$ cat config.mk
export PLATFORM = asap7
export DESIGN_NAME = priority_arb_rr
export DESIGN_NICKNAME = d
export VERILOG_FILES = /design/src/rtl/noc_arb_pkg.sv /design/src/rtl/arb_pick.sv /design/src/rtl/priority_arb_rr.sv
export SDC_FILE = /design/constraint.sdc
export NUM_CORES = 1
export LEC_CHECK = 0
export BUFFER_PORTS_ARGS = -buffer_cell BUFx3_ASAP7_75t_R
export CORE_MARGIN = 2
export CORE_UTILIZATION = 30
export CORNER = BC
export DETAILED_ROUTE_END_ITERATION = 10
export PLACE_DENSITY_LB_ADDON = 0.1
export SYNTH_ARGS = -nofsm -noshare
export SYNTH_HDL_FRONTEND = slang
export SYNTH_SLANG_ARGS = --single-unit
export TNS_END_PERCENT = 5
$ cat constraint.sdc
# times in ps, capacitances in fF
create_clock -name clk_i -period 210 [get_ports clk_i]
set_clock_uncertainty 5 [all_clocks]
set_input_delay 31.5 -clock clk_i [delete_from_list [all_inputs] [get_ports clk_i]]
set_output_delay 31.5 -clock clk_i [all_outputs]
set_load 10 [all_outputs]
$ cat src/rtl/noc_arb_pkg.sv
// Shared arbiter constants: mode selectors, FSM state encoding, hold counter width.
// No logic; pure type/constant definitions.
// Not applicable (no datapath).
package noc_arb_pkg;

    localparam int MODE_FIXED = 0;
    localparam int MODE_RR    = 1;

    // Width of the lock-duration counter; saturates at all-ones.
    localparam int HOLD_W = 8;

    typedef enum logic {
        ST_IDLE   = 1'b0,
        ST_LOCKED = 1'b1
    } arb_state_e;

endpackage

$ cat src/rtl/arb_pick.sv
// Combinational winner selection: fixed priority from index 0, or rotating scan from ptr.
// Latency: 0 cycles (pure combinational).
// Backpressure: none; the caller decides when the pick is consumed.
module arb_pick #(
    parameter int PORTS = 3,
    parameter int IDX_W = $clog2(PORTS)
) (
    input  logic [PORTS-1:0] req_i,
    input  logic [IDX_W-1:0] ptr_i,
    input  logic             mode_i,
    output logic [PORTS-1:0] winner_o,
    output logic [IDX_W-1:0] idx_o
);

    logic found;
    int   start;
    int   pos;

    // Scan upward from the start point, wrapping modulo PORTS; first set bit wins.
    always_comb begin
        winner_o = '0;
        idx_o    = '0;
        found    = 1'b0;
        start    = mode_i ? int'(ptr_i) : 0;
        pos      = 0;
        for (int k = 0; k < PORTS; k++) begin
            pos = start + k;
            if (pos >= PORTS) begin
                pos = pos - PORTS;
            end
            if (!found && req_i[pos]) begin
                found         = 1'b1;
                winner_o[pos] = 1'b1;
                idx_o         = IDX_W'(pos);
            end
        end
    end

endmodule

$ cat src/rtl/priority_arb_rr.sv
// Circuit-style arbiter: grants one requester and holds it until release, drop or hold-limit preemption.
// Latency: grant registered 1 cycle after request; one idle cycle between consecutive grants.
// Backpressure: requesters keep req_i high until granted; a grant is held while req stays high.
module priority_arb_rr
    import noc_arb_pkg::*;
#(
    parameter int PORTS    = 3,
    parameter int MODE     = 1,
    parameter int HOLD_MAX = 0
) (
    input  logic                     clk_i,
    input  logic                     rst_n_i,
    input  logic [PORTS-1:0]         req_i,
    input  logic [PORTS-1:0]         release_i,
    output logic [PORTS-1:0]         grant_o,
    output logic                     grant_valid_o,
    output logic [$clog2(PORTS)-1:0] grant_idx_o,
    output logic                     preempt_o
);

    localparam int IDX_W = $clog2(PORTS);
    // Counter value seen during the last permitted locked cycle.
    localparam logic [HOLD_W-1:0] HOLD_LIM = (HOLD_MAX > 0) ? HOLD_W'(HOLD_MAX - 1) : '0;

    arb_state_e         state_q, state_d;
    logic [IDX_W-1:0]   ptr_q, ptr_d;
    logic [HOLD_W-1:0]  hold_cnt_q, hold_cnt_d;
    logic [PORTS-1:0]   grant_q, grant_d;
    logic [IDX_W-1:0]   grant_idx_q, grant_idx_d;
    logic               grant_valid_q, grant_valid_d;
    logic               preempt_q, preempt_d;

    logic [PORTS-1:0]   pick_winner;
    logic [IDX_W-1:0]   pick_idx;
    logic               owner_release;
    logic               owner_drop;
    logic               other_req;
    logic               hold_hit;

    arb_pick #(
        .PORTS (PORTS),
        .IDX_W (IDX_W)
    ) u_pick (
        .req_i    (req_i),
        .ptr_i    (ptr_q),
        .mode_i   (MODE == MODE_RR),
        .winner_o (pick_winner),
        .idx_o    (pick_idx)
    );

    // Release bits of non-owners are masked off by ANDing with the current grant.
    always_comb begin
        owner_release = |(release_i & grant_q);
        owner_drop    = ~|(req_i & grant_q);
        other_req     = |(req_i & ~grant_q);
        hold_hit      = (HOLD_MAX > 0) && (hold_cnt_q == HOLD_LIM) && other_req;
    end

    // Next-state and output computation; release/drop takes precedence over preemption.
    always_comb begin
        state_d       = state_q;
        ptr_d         = ptr_q;
        hold_cnt_d    = hold_cnt_q;
        grant_d       = grant_q;
        grant_idx_d   = grant_idx_q;
        grant_valid_d = grant_valid_q;
        preempt_d     = 1'b0;
        case (state_q)
            ST_IDLE: begin
                if (|req_i) begin
                    state_d       = ST_LOCKED;
                    grant_d       = pick_winner;
                    grant_idx_d   = pick_idx;
                    grant_valid_d = 1'b1;
                    hold_cnt_d    = '0;
                    if (MODE == MODE_RR) begin
                        ptr_d = (pick_idx == IDX_W'(PORTS - 1)) ? '0 : pick_idx + IDX_W'(1);
                    end
                end
            end
            ST_LOCKED: begin
                if (owner_release || owner_drop || hold_hit) begin
                    state_d       = ST_IDLE;
                    grant_d       = '0;
                    grant_idx_d   = '0;
                    grant_valid_d = 1'b0;
                    preempt_d     = !(owner_release || owner_drop);
                end else if (hold_cnt_q != '1) begin
                    hold_cnt_d = hold_cnt_q + HOLD_W'(1);
                end
            end
            default: begin
                state_d = ST_IDLE;
            end
        endcase
    end

    // State and registered outputs; reset clears everything including a live grant.
    always_ff @(posedge clk_i or negedge rst_n_i) begin
        if (!rst_n_i) begin
            state_q       <= ST_IDLE;
            ptr_q         <= '0;
            hold_cnt_q    <= '0;
            grant_q       <= '0;
            grant_idx_q   <= '0;
            grant_valid_q <= 1'b0;
            preempt_q     <= 1'b0;
        end else begin
            state_q       <= state_d;
            ptr_q         <= ptr_d;
            hold_cnt_q    <= hold_cnt_d;
            grant_q       <= grant_d;
            grant_idx_q   <= grant_idx_d;
            grant_valid_q <= grant_valid_d;
            preempt_q     <= preempt_d;
        end
    end

    assign grant_o       = grant_q;
    assign grant_valid_o = grant_valid_q;
    assign grant_idx_o   = grant_idx_q;
    assign preempt_o     = preempt_q;

endmodule

==> reports/results.txt, run 1 <==
Outcome = completed
Placed insts = 104
Worst-Skew Late Latency = 28 ps
Hold-fix buffers, CTS = 1
Shortest period the worst path allows = 153 ps
Global Route Usage Sum = 2.58%
CP Max Fanout = 6
Final WL = 149 µm
Cell taking the most area after synthesis = DFFASRHQNx1
Die W = 8.79 µm
Initial Util = 32.0%
Grt ovf = 0
Power per cell area = 44000 nW/µm²
# fillers = 126
Worst reg2reg path depth = 4
Wire length per cell = 1.37 µm
Die Y = 8.79 µm
Pin count of the biggest net entering global routing = 9
Mapped Cells = 55
CP arrival = 161 ps
Setup slack, reg-to-reg = 57 ps
Leakage = 4.51 nW
Nature of the critical path endpoint = flip-flop
Worst-path clk slew = 12 ps
Drt pass-1 iters = 2
Core Region = 21.6 µm²
Maximum vdd drop = 8.16 mV
Final worst slack = 57.4 ps
M4 WL = 9 µm
Hold Crit Class = primary input to async pin
Remaining DRCs = 0
Cell area after layout = 9.51 µm²
Worst r2r src = state_q
DRT antenna net count = 0
Period utilization = 72.6%
Final Core Density = 44.1%
Share of the synthesized area in the top cell type = 38.5%
Commonest non-fill, non-tap cells in the layout = BUFx3 (13), DFFASRHQNx1 (7), TIEHIx1 (7)
Crit start category = flip-flop
M3 wire length = 72 µm
TritonCTS buffer count = 3
Final setup viols = 0
Total die area = 77.3 µm²
Fraction of layout cells with a size suffix above 1 = 42.7%
CTS sink count = 7
# rows = 17
Antenna cells = 0
Mapped Area = 6.90 µm²
Root buffer cell = BUFx2
I/O Pins = 15
Setup TNS = 0 ps
Post-DP HPWL = 126 µm
Synth cell types = 22
GPL Wtd Cong = 0.475
Max incr delay on CP = 57 ps
Max-slew violation count = 0
Register bit total from synthesis = 7
Critical path type = flip-flop to flip-flop
Via count = 542
Least-Margin Pin Slew = 47.9 ps
Average size of a mapped cell = 0.125 µm²
Crit path launch = state_q
Synth warn = 1
Critical-path cell list = INVx1 > AND2x2 > OR4x1 > NAND2x1
First-pass GRT wire length = 248 µm
Routed vias/inst = 4.97
Cell area after placement = 8.98 µm²
H-tree depth = 1
WL M2 = 60 µm
Area Growth Syn to Fin = 37.9%
CP max-delay cell = DFFASRHQNx1
Synth area leaders = DFFASRHQNx1 (38%), OAI21x1 (8.5%), AO21x1 (7.6%)
Worst path depth = 4
Final Hold Fails = 0
Nets = 84
Buffer count from post-CTS setup fixing = 0
Non-filler cells, final = 109
Clock Path Buffers = 2
Setup crit end = ptr_q[0]
Port Buffers = 13
Cell family with most CP delay = flip-flops
Slew HR = 85.0%
CTS tree = done
Sequential share of the synthesized area = 38.5%
Cts repair resizes = 0
R2R Path End = ptr_q[0]
Fmax = 6.56 GHz
Bufs and invs on worst path = 1
CP required = 219 ps
Iter 0 DRT Violations = 4
Max_cap viols = 0
Vias in the first global route = 525
Commonest non-fill, non-tap cell in the layout = BUFx3
RSZ-0062 raised after global routing = false
Dpl ws = 60.7 ps
[synth_stat cells]
library cell,number
DFFASRHQNx1,7
AO21x1,6
INVx1,5
OAI21x1,5
INVx2,4
AND2x2,3
BUFx2,3
NAND2x1,3
OR3x1,3
AND3x1,2
OR2x2,2
OR4x1,2
AO22x2,1
AOI22x1,1
BUFx3,1
INVx4,1
OA21x2,1
OA222x2,1
OA33x2,1
OAI22x1,1
TIEHIx1,1
TIELOx1,1
[final cells by class]
cell class                 count  area, µm²  area share, %
timing repair buffer          14       1.21           12.7
inverter                      10      0.539           5.67
tie                            8      0.350           3.68
tap                           34      0.991           10.4
multi-input combinational     32       3.31           34.8
clock buffer                   4      0.452           4.75
sequential                     7       2.65           27.9
[worst register-to-register path: cells and delay by family, from the launching register on]
family | cells | stage delay [ps]
buffers and inverters | 1 | 20
DFF | 1 | 57
and+or+nand+nor | 3 | 56
[how the worst min path moves through the flow]
stage                     endpoint  cells after the start  slack (ps)     from
floorplan           grant_idx_o[0]                      0          10  rst_n_i
global placement          ptr_q[0]                      1          27  rst_n_i
detailed placement        ptr_q[0]                      1          27  rst_n_i
CTS                     grant_o[0]                      2           3  rst_n_i
global route            grant_o[0]                      2           3  rst_n_i
finish                  grant_o[0]                      2           3  rst_n_i
[where the power goes]
group | internal [mW] | switching (mW)
Combinational | 0.0917 | 0.138
Clock | 0.0508 | 0.0201
Sequential | 0.0814 | 0.0362
Total | 0.224 | 0.195
[per-stage QoR]
stage | power (mW) | hold slack (ps)
finish | 0.418 | 3.28
CTS | 0.421 | 2.67
global route | 0.432 | 2.67
detailed placement | 0.349 | 26.9
global placement | 0.351 | 26.7
floorplan | 0.311 | 9.60
[per-layer routing]
metal | up-vias | share of wire, % | track usage (%)
M1 | 215 | - | -
M2 | 290 | 40 | 5.69
M3 | 25 | 48 | 4.57
M4 | 12 | 6.0 | 0.951
M5 | 0 | 4.7 | 1.44
M6 | 0 | 0 | 0
M7 | - | 0 | 0
[cell families after synthesis]
kind of cell | synth area share (%)
other | 1.27
DFF | 38.5
AOI/OAI and AO/OA | 28.5
buffers and inverters | 12.3
and+or+nand+nor | 19.5
[state kept, by name, summed over array words and instances (netlist names)]
signal and count:
state_q 1, ptr_q 2, grant_o 2, grant_valid_o 1, grant_idx_o 1
No activity file was read; power rests on OpenSTA's default activity.
==> run 2, diff against run 1 <==
==> constraint.sdc (replaced) <==
# times in ps, capacitances in fF
create_clock -name clk_i -period 140 [get_ports clk_i]
set_clock_uncertainty 5 [all_clocks]
set_input_delay 21 -clock clk_i [delete_from_list [all_inputs] [get_ports clk_i]]
set_output_delay 21 -clock clk_i [all_outputs]
set_load 10 [all_outputs]
==> reports/results.txt, run 2 (synthesis results as in run 1) <==
Commonest non-fill, non-tap cell in the layout = BUFx3
GPL Wtd Cong = 0.474 (-0.11%)
Commonest non-fill, non-tap cells in the layout = BUFx3 (16), DFFASRHQNx1 (7), TIEHIx1 (7)
TritonCTS buffer count = 3 (unchanged)
Crit start category = flip-flop
Maximum vdd drop = 16.5 mV (+100%)
Via count = 580 (+7.0%)
CP required = 148 ps (-71 ps)
Least-Margin Pin Slew = 33.1 ps (-14.8 ps)
Vias in the first global route = 560 (+6.7%)
Post-DP HPWL = 138 µm (+9.2%)
Total die area = 77.3 µm² (unchanged)
Leakage = 5.85 nW (+30%)
Hold Crit Class = primary input to flip-flop
First-pass GRT wire length = 258 µm (+4.0%)
Shortest period the worst path allows = 147 ps (-5.37 ps)
Critical path type = flip-flop to flip-flop
Dpl ws = -7.76 ps (-68.5 ps)
Remaining DRCs = 0 (unchanged)
Max-slew violation count = 0 (unchanged)
Final setup viols = 9 (+9)
Clock Path Buffers = 2 (unchanged)
CTS sink count = 7 (unchanged)
Worst-Skew Late Latency = 27 ps (about the same)
Fmax = 6.79 GHz (+3.7%)
Non-filler cells, final = 121 (+11%)
Period utilization = 105% (+32 points)
Core Region = 21.6 µm² (unchanged)
Final worst slack = -7.18 ps (-64.6 ps)
Cell area after placement = 10.0 µm² (+12%)
Max_cap viols = 0 (unchanged)
Iter 0 DRT Violations = 19 (+15)
Final Hold Fails = 0 (unchanged)
Cell area after layout = 10.8 µm² (+14%)
Power per cell area = 64700 nW/µm² (+47%)
Failing checks = negative setup slack
Setup TNS = -45.5 ps (-45.5 ps)
Nets = 96 (+14%)
CP arrival = 155 ps (-6 ps)
CTS tree = done
Final WL = 158 µm (+6.0%)
Placed insts = 115 (+11%)
Port Buffers = 13 (unchanged)
Initial Util = 32.0% (unchanged)
I/O Pins = 15 (unchanged)
Outcome = complete, but fails checks
H-tree depth = 1 (unchanged)
RSZ-0062 raised after global routing = true
Pin count of the biggest net entering global routing = 9 (unchanged)
Wire length per cell = 1.31 µm (-4.5%)
Root buffer cell = BUFx2
Nature of the critical path endpoint = flip-flop
Grt ovf = 0 (unchanged)
Antenna cells = 0 (unchanged)
Slew HR = 89.7% (+4.6 points)
Die Y = 8.79 µm (unchanged)
Worst-path clk slew = 11 ps (about the same)
Worst hold-check slack = 5.33 ps (+2.05 ps)
DRT antenna net count = 0 (unchanged)
CP Max Fanout = 4 (-2)
Die W = 8.79 µm (unchanged)
Area Growth Syn to Fin = 57.3%
# rows = 17 (unchanged)
Drt pass-1 iters = 2 (unchanged)
Global Route Usage Sum = 2.63% (+0.054 points)
Fraction of layout cells with a size suffix above 1 = 51.7% (+9.1 points)
Routed vias/inst = 4.79 (-3.6%)
-- run 2: cell count changes in the layout (fill, tap and decap cells not counted), sizes merged --
cell	delta
BUF	+12
-- run 2: critical path, stage by stage (launching register included) --
cell	delay (ps)
DFFASRHQNx1	51
OA222x2	28
OA33x2	36
OAI22x1	13
-- run 2: cell type report --
cell class,count,area [µm²]
sequential,7,2.65
multi-input combinational,32,3.31
tap,34,0.991
inverter,10,0.598
clock buffer,4,0.292
tie,8,0.350
timing repair buffer,26,2.65
fill,127,10.7
-- run 2: final timing paths --
path	slack [ps]	cells after the start	start	end
worst max-delay path	-7	3	grant_o[0]	grant_o[2]
worst min-delay path	5	3	req_i[2]	grant_o[2]
worst max register to register	-7	3	grant_o[0]	grant_o[2]
worst min register to register	34	1	grant_valid_o	grant_valid_o
max in group asynchronous	111	3	rst_n_i	grant_idx_o[0]
min in group asynchronous	6	3	rst_n_i	ptr_q[1]
-- run 2: what timing repair did --
item / CTS / global route
pin swaps: 2 / 0
endpoints found under the setup margin: 9 / 10
setup buffers: 0 / 0
endpoints found under the hold margin: 7 / 0
hold buffers: 2 / 0
resized for setup: 6 / 7
-- run 2: per-stage QoR --
stage	util [%]	power [mW]
detailed placement	46.6	0.609
global route	50.3	0.726
CTS	49.4	0.689
floorplan	-	0.472
finish	50.3	0.702
global placement	46.6	0.608
-- run 2: routing by layer --
layer  part of all wire (%)  wire length [µm]  track usage, %  vias up
M1                        -                 -               -      239
M2                       39                61            5.37      295
M3                       48                76            4.85       30
M4                      6.3                10            1.11       16
M5                      6.3                10            1.61        0
M6                        0                 0               0        0
M7                        0                 0               0        -
-- run 2: where the power goes --
| group | leakage [nW] | switching [mW] | internal (mW) |
|---|---|---|---|
| Clock | 0.174 | 0.0274 | 0.0376 |
| Sequential | 0.788 | 0.0334 | 0.122 |
| Combinational | 4.89 | 0.254 | 0.227 |
| Total | 5.85 | 0.315 | 0.387 |
==> run 3, diff against run 2 <==
--- a/config.mk
+++ b/config.mk
@@ -5,6 +5,7 @@
 export SDC_FILE = /design/constraint.sdc
 export NUM_CORES = 1
 export LEC_CHECK = 0
+export ABC_AREA = 1
 export BUFFER_PORTS_ARGS = -buffer_cell BUFx3_ASAP7_75t_R
 export CORE_MARGIN = 2
 export CORE_UTILIZATION = 30
==> reports/results.txt, run 3 <==
Pin count of the biggest net entering global routing = 8 (-1)
CP Max Fanout = 5 (+1)
Cell mode on critical path = NAND2x1
Worst r2r src = ptr_q[0]
Worst reg2reg path depth = 8 (+5)
Hold Crit Class = primary input to async pin
Iter 0 DRT Violations = 18 (-1)
Average size of a mapped cell = 0.126 µm² (+0.56%)
Cell taking the most area after synthesis = DFFASRHQNx1
Global Route Usage Sum = 2.85% (+0.21 points)
Vias in the first global route = 703 (+26%)
Shortest period the worst path allows = 171 ps (+23.6 ps)
DRT antenna net count = 0 (unchanged)
Most common cell in the synthesized netlist = NAND2x1
Drt pass-1 iters = 2 (unchanged)
Synth warn = 1 (unchanged)
Worst hold-check slack = 6.11 ps (+0.781 ps)
Mapped Area = 8.95 µm² (+30%)
CP arrival = 179 ps (+24 ps)
Root buffer cell = BUFx2
Max-slew violation count = 0 (unchanged)
Commonest non-fill, non-tap cells in the layout = BUFx3 (24), NAND2x1 (11), DFFASRHQNx1 (7), TIEHIx1 (7), BUFx6f (7)
Fmax = 5.86 GHz (-14%)
CP max-delay cell = DFFASRHQNx1
H-tree depth = 1 (unchanged)
Area Growth Syn to Fin = 57.0%
Storage element area = 2.65 µm² (unchanged)
Post-DP HPWL = 163 µm (+18%)
Synth area leaders = DFFASRHQNx1 (30%), NAND2x1 (11%), OAI21x1 (7.8%)
Die Y = 9.46 µm (+7.6%)
Bufs and invs on worst path = 1 (+1)
WL M2 = 81 µm (+33%)
M4 WL = 17 µm (+70%)
Total die area = 89.5 µm² (+16%)
Share of the synthesized area in the top cell type = 29.6% (-8.8 points)
Leakage = 8.39 nW (+43%)
# rows = 19 (+2)
Setup TNS = -161 ps (-116 ps)
Dpl ws = -30.2 ps (-22.4 ps)
M3 wire length = 89 µm (+17%)
Crit start category = flip-flop
CTS sink count = 7 (unchanged)
Sequential share of the synthesized area = 29.6% (-8.8 points)
Multi-input logic area = 5.00 µm² (+51%)
Most used DFF post-synth = DFFASRHQNx1
Power per cell area = 62800 nW/µm² (-2.9%)
Remaining DRCs = 0 (unchanged)
Routed vias/inst = 4.67 (-2.6%)
Setup slack, reg-to-reg = -31 ps (-24 ps)
# fillers = 161 (+27%)
Least-Margin Pin Slew = 44.2 ps (+11.0 ps)
I/O Pins = 15 (unchanged)
Fraction of layout cells with a size suffix above 1 = 54.9% (+3.1 points)
Worst-Skew Late Latency = 27 ps (about the same)
Die W = 9.46 µm (+7.6%)
Async S/R FF share, synth = 100% (unchanged)
Max_cap viols = 0 (unchanged)
Register bit total from synthesis = 7 (unchanged)
Max incr delay on CP = 57 ps (+6 ps)
Core Region = 27.7 µm² (+28%)
RSZ-0062 raised after global routing = true
Port Buffers = 13 (unchanged)
Antenna cells = 0 (unchanged)
Mapped Cells = 71 (+29%)
Critical-path cell list = INVx4 > NAND2x2 > NOR2x2 > NOR2x1 > NAND2x1 > NOR3x1 > OAI21x1 > NAND2x1
CTS tree = done
Nature of the critical path endpoint = flip-flop
Worst path depth = 8 (+5)
Final Hold Fails = 0 (unchanged)
Final setup viols = 9 (unchanged)
Via count = 705 (+22%)
Final WL = 194 µm (+23%)
Nets = 122 (+27%)
Grt ovf = 0 (unchanged)
Maximum vdd drop = 18.6 mV (+13%)
Failing checks = negative setup slack
TritonCTS buffer count = 3 (unchanged)
Initial Util = 32.3% (+0.34 points)
Crit path launch = ptr_q[0]
Clock Path Buffers = 2 (unchanged)
First-pass GRT wire length = 321 µm (+24%)
Wire length per cell = 1.28 µm (-1.6%)
Top cells by count, synth = NAND2x1 (11), DFFASRHQNx1 (7), OAI21x1 (6)
CP required = 149 ps (about the same)
Commonest non-fill, non-tap cell in the layout = BUFx3
Final Core Density = 50.7% (+0.43 points)
Final worst slack = -30.7 ps (-23.6 ps)
Outcome = complete, but fails checks
Critical path type = flip-flop to flip-flop
Period utilization = 122% (+17 points)
Worst-path clk slew = 11 ps (about the same)
Synth cell types = 30 (+36%)
GPL Wtd Cong = 0.485 (+2.4%)
Cell family with most CP delay = simple AND/OR/NAND/NOR gates
Slew HR = 86.2% (-3.5 points)
R2R Path End = grant_idx_o[0]
Setup crit end = grant_idx_o[0]
==> run 3: changes by cell type after synthesis, moves of 2 or more <==
| cell | change |
|---|---|
| NOR2x2 | +2 |
| INVx3 | +2 |
| OR2x2 | -2 |
| AO21x1 | -5 |
| OR3x1 | -3 |
| OR5x1 | +2 |
| NOR2x1 | +4 |
| NAND2x1 | +8 |
| NAND2x2 | +3 |
==> run 3: stage by stage <==
stage	std cells	cell area (µm²)	power, mW
6_report	151	14.1	0.883
5_1_grt	151	14.1	0.914
4_1_cts	150	14.0	0.882
3_5_place_dp	144	12.9	0.755
3_3_place_gp	144	12.9	0.758
2_1_floorplan	77	9.23	0.553
==> run 3: where the power goes <==
group	leakage (nW)	internal [mW]	switching [mW]	total, mW
registers	0.780	0.121	0.0295	0.150
clock network	0.174	0.0376	0.0291	0.0667
logic	7.43	0.312	0.354	0.666
total	8.39	0.470	0.413	0.883
==> run 3: final cells by class <==
| type | count | area share [%] |
|---|---|---|
| Multi-Input combinational cell | 45 | 35.6 |
| Timing Repair Buffer | 36 | 26.8 |
| Sequential cell | 7 | 18.9 |
| Tap cell | 38 | 7.88 |
| Inverter | 13 | 6.33 |
| Tie cell | 8 | 2.49 |
| Clock buffer | 4 | 2.07 |
==> run 3: cell families (layout without fill, tap and decap cells) <==
logic type,Yosys count,count (layout),share of synthesized area [%]
AND/OR/NAND/NOR,32,32,37.6
buffers and inverters,17,53,13.5
AO/OA/AOI/OAI,13,13,18.2
flip-flops,7,7,29.6
other,2,8,0.977
==> run 3: how the worst min path moves through the flow <==
stage / start / endpoint / slack (ps) / cells past startpoint
after floorplan: rst_n_i / grant_idx_o[0] / -0.9 / 0
after global placement: rst_n_i / grant_valid_o / 17 / 1
after detailed placement: rst_n_i / grant_valid_o / 17 / 1
after CTS: rst_n_i / grant_valid_o / 6 / 3
after global routing: rst_n_i / grant_valid_o / 6 / 3
final: rst_n_i / grant_valid_o / 6 / 3
==> run 3: worst min-delay path: stages <==
cell,delay [ps]
BUFx2,10
BUFx3,11
BUFx2,19
==> run 3: layer usage <==
layer / share of wire [%] / GRT usage [%]
M7: 0 / 0
M6: 0 / 0
M3: 46 / 5.27
M5: 2.6 / 0.877
M2: 42 / 6.00
M4: 8.8 / 1.78
==> run 3: repair_timing <==
item                                    CTS  global route
pin swaps                                 1             2
resized for setup                        16             0
endpoints found under the hold margin     7             0
setup buffers                             0             1
hold buffers                              2             0
endpoints found under the setup margin   11            12
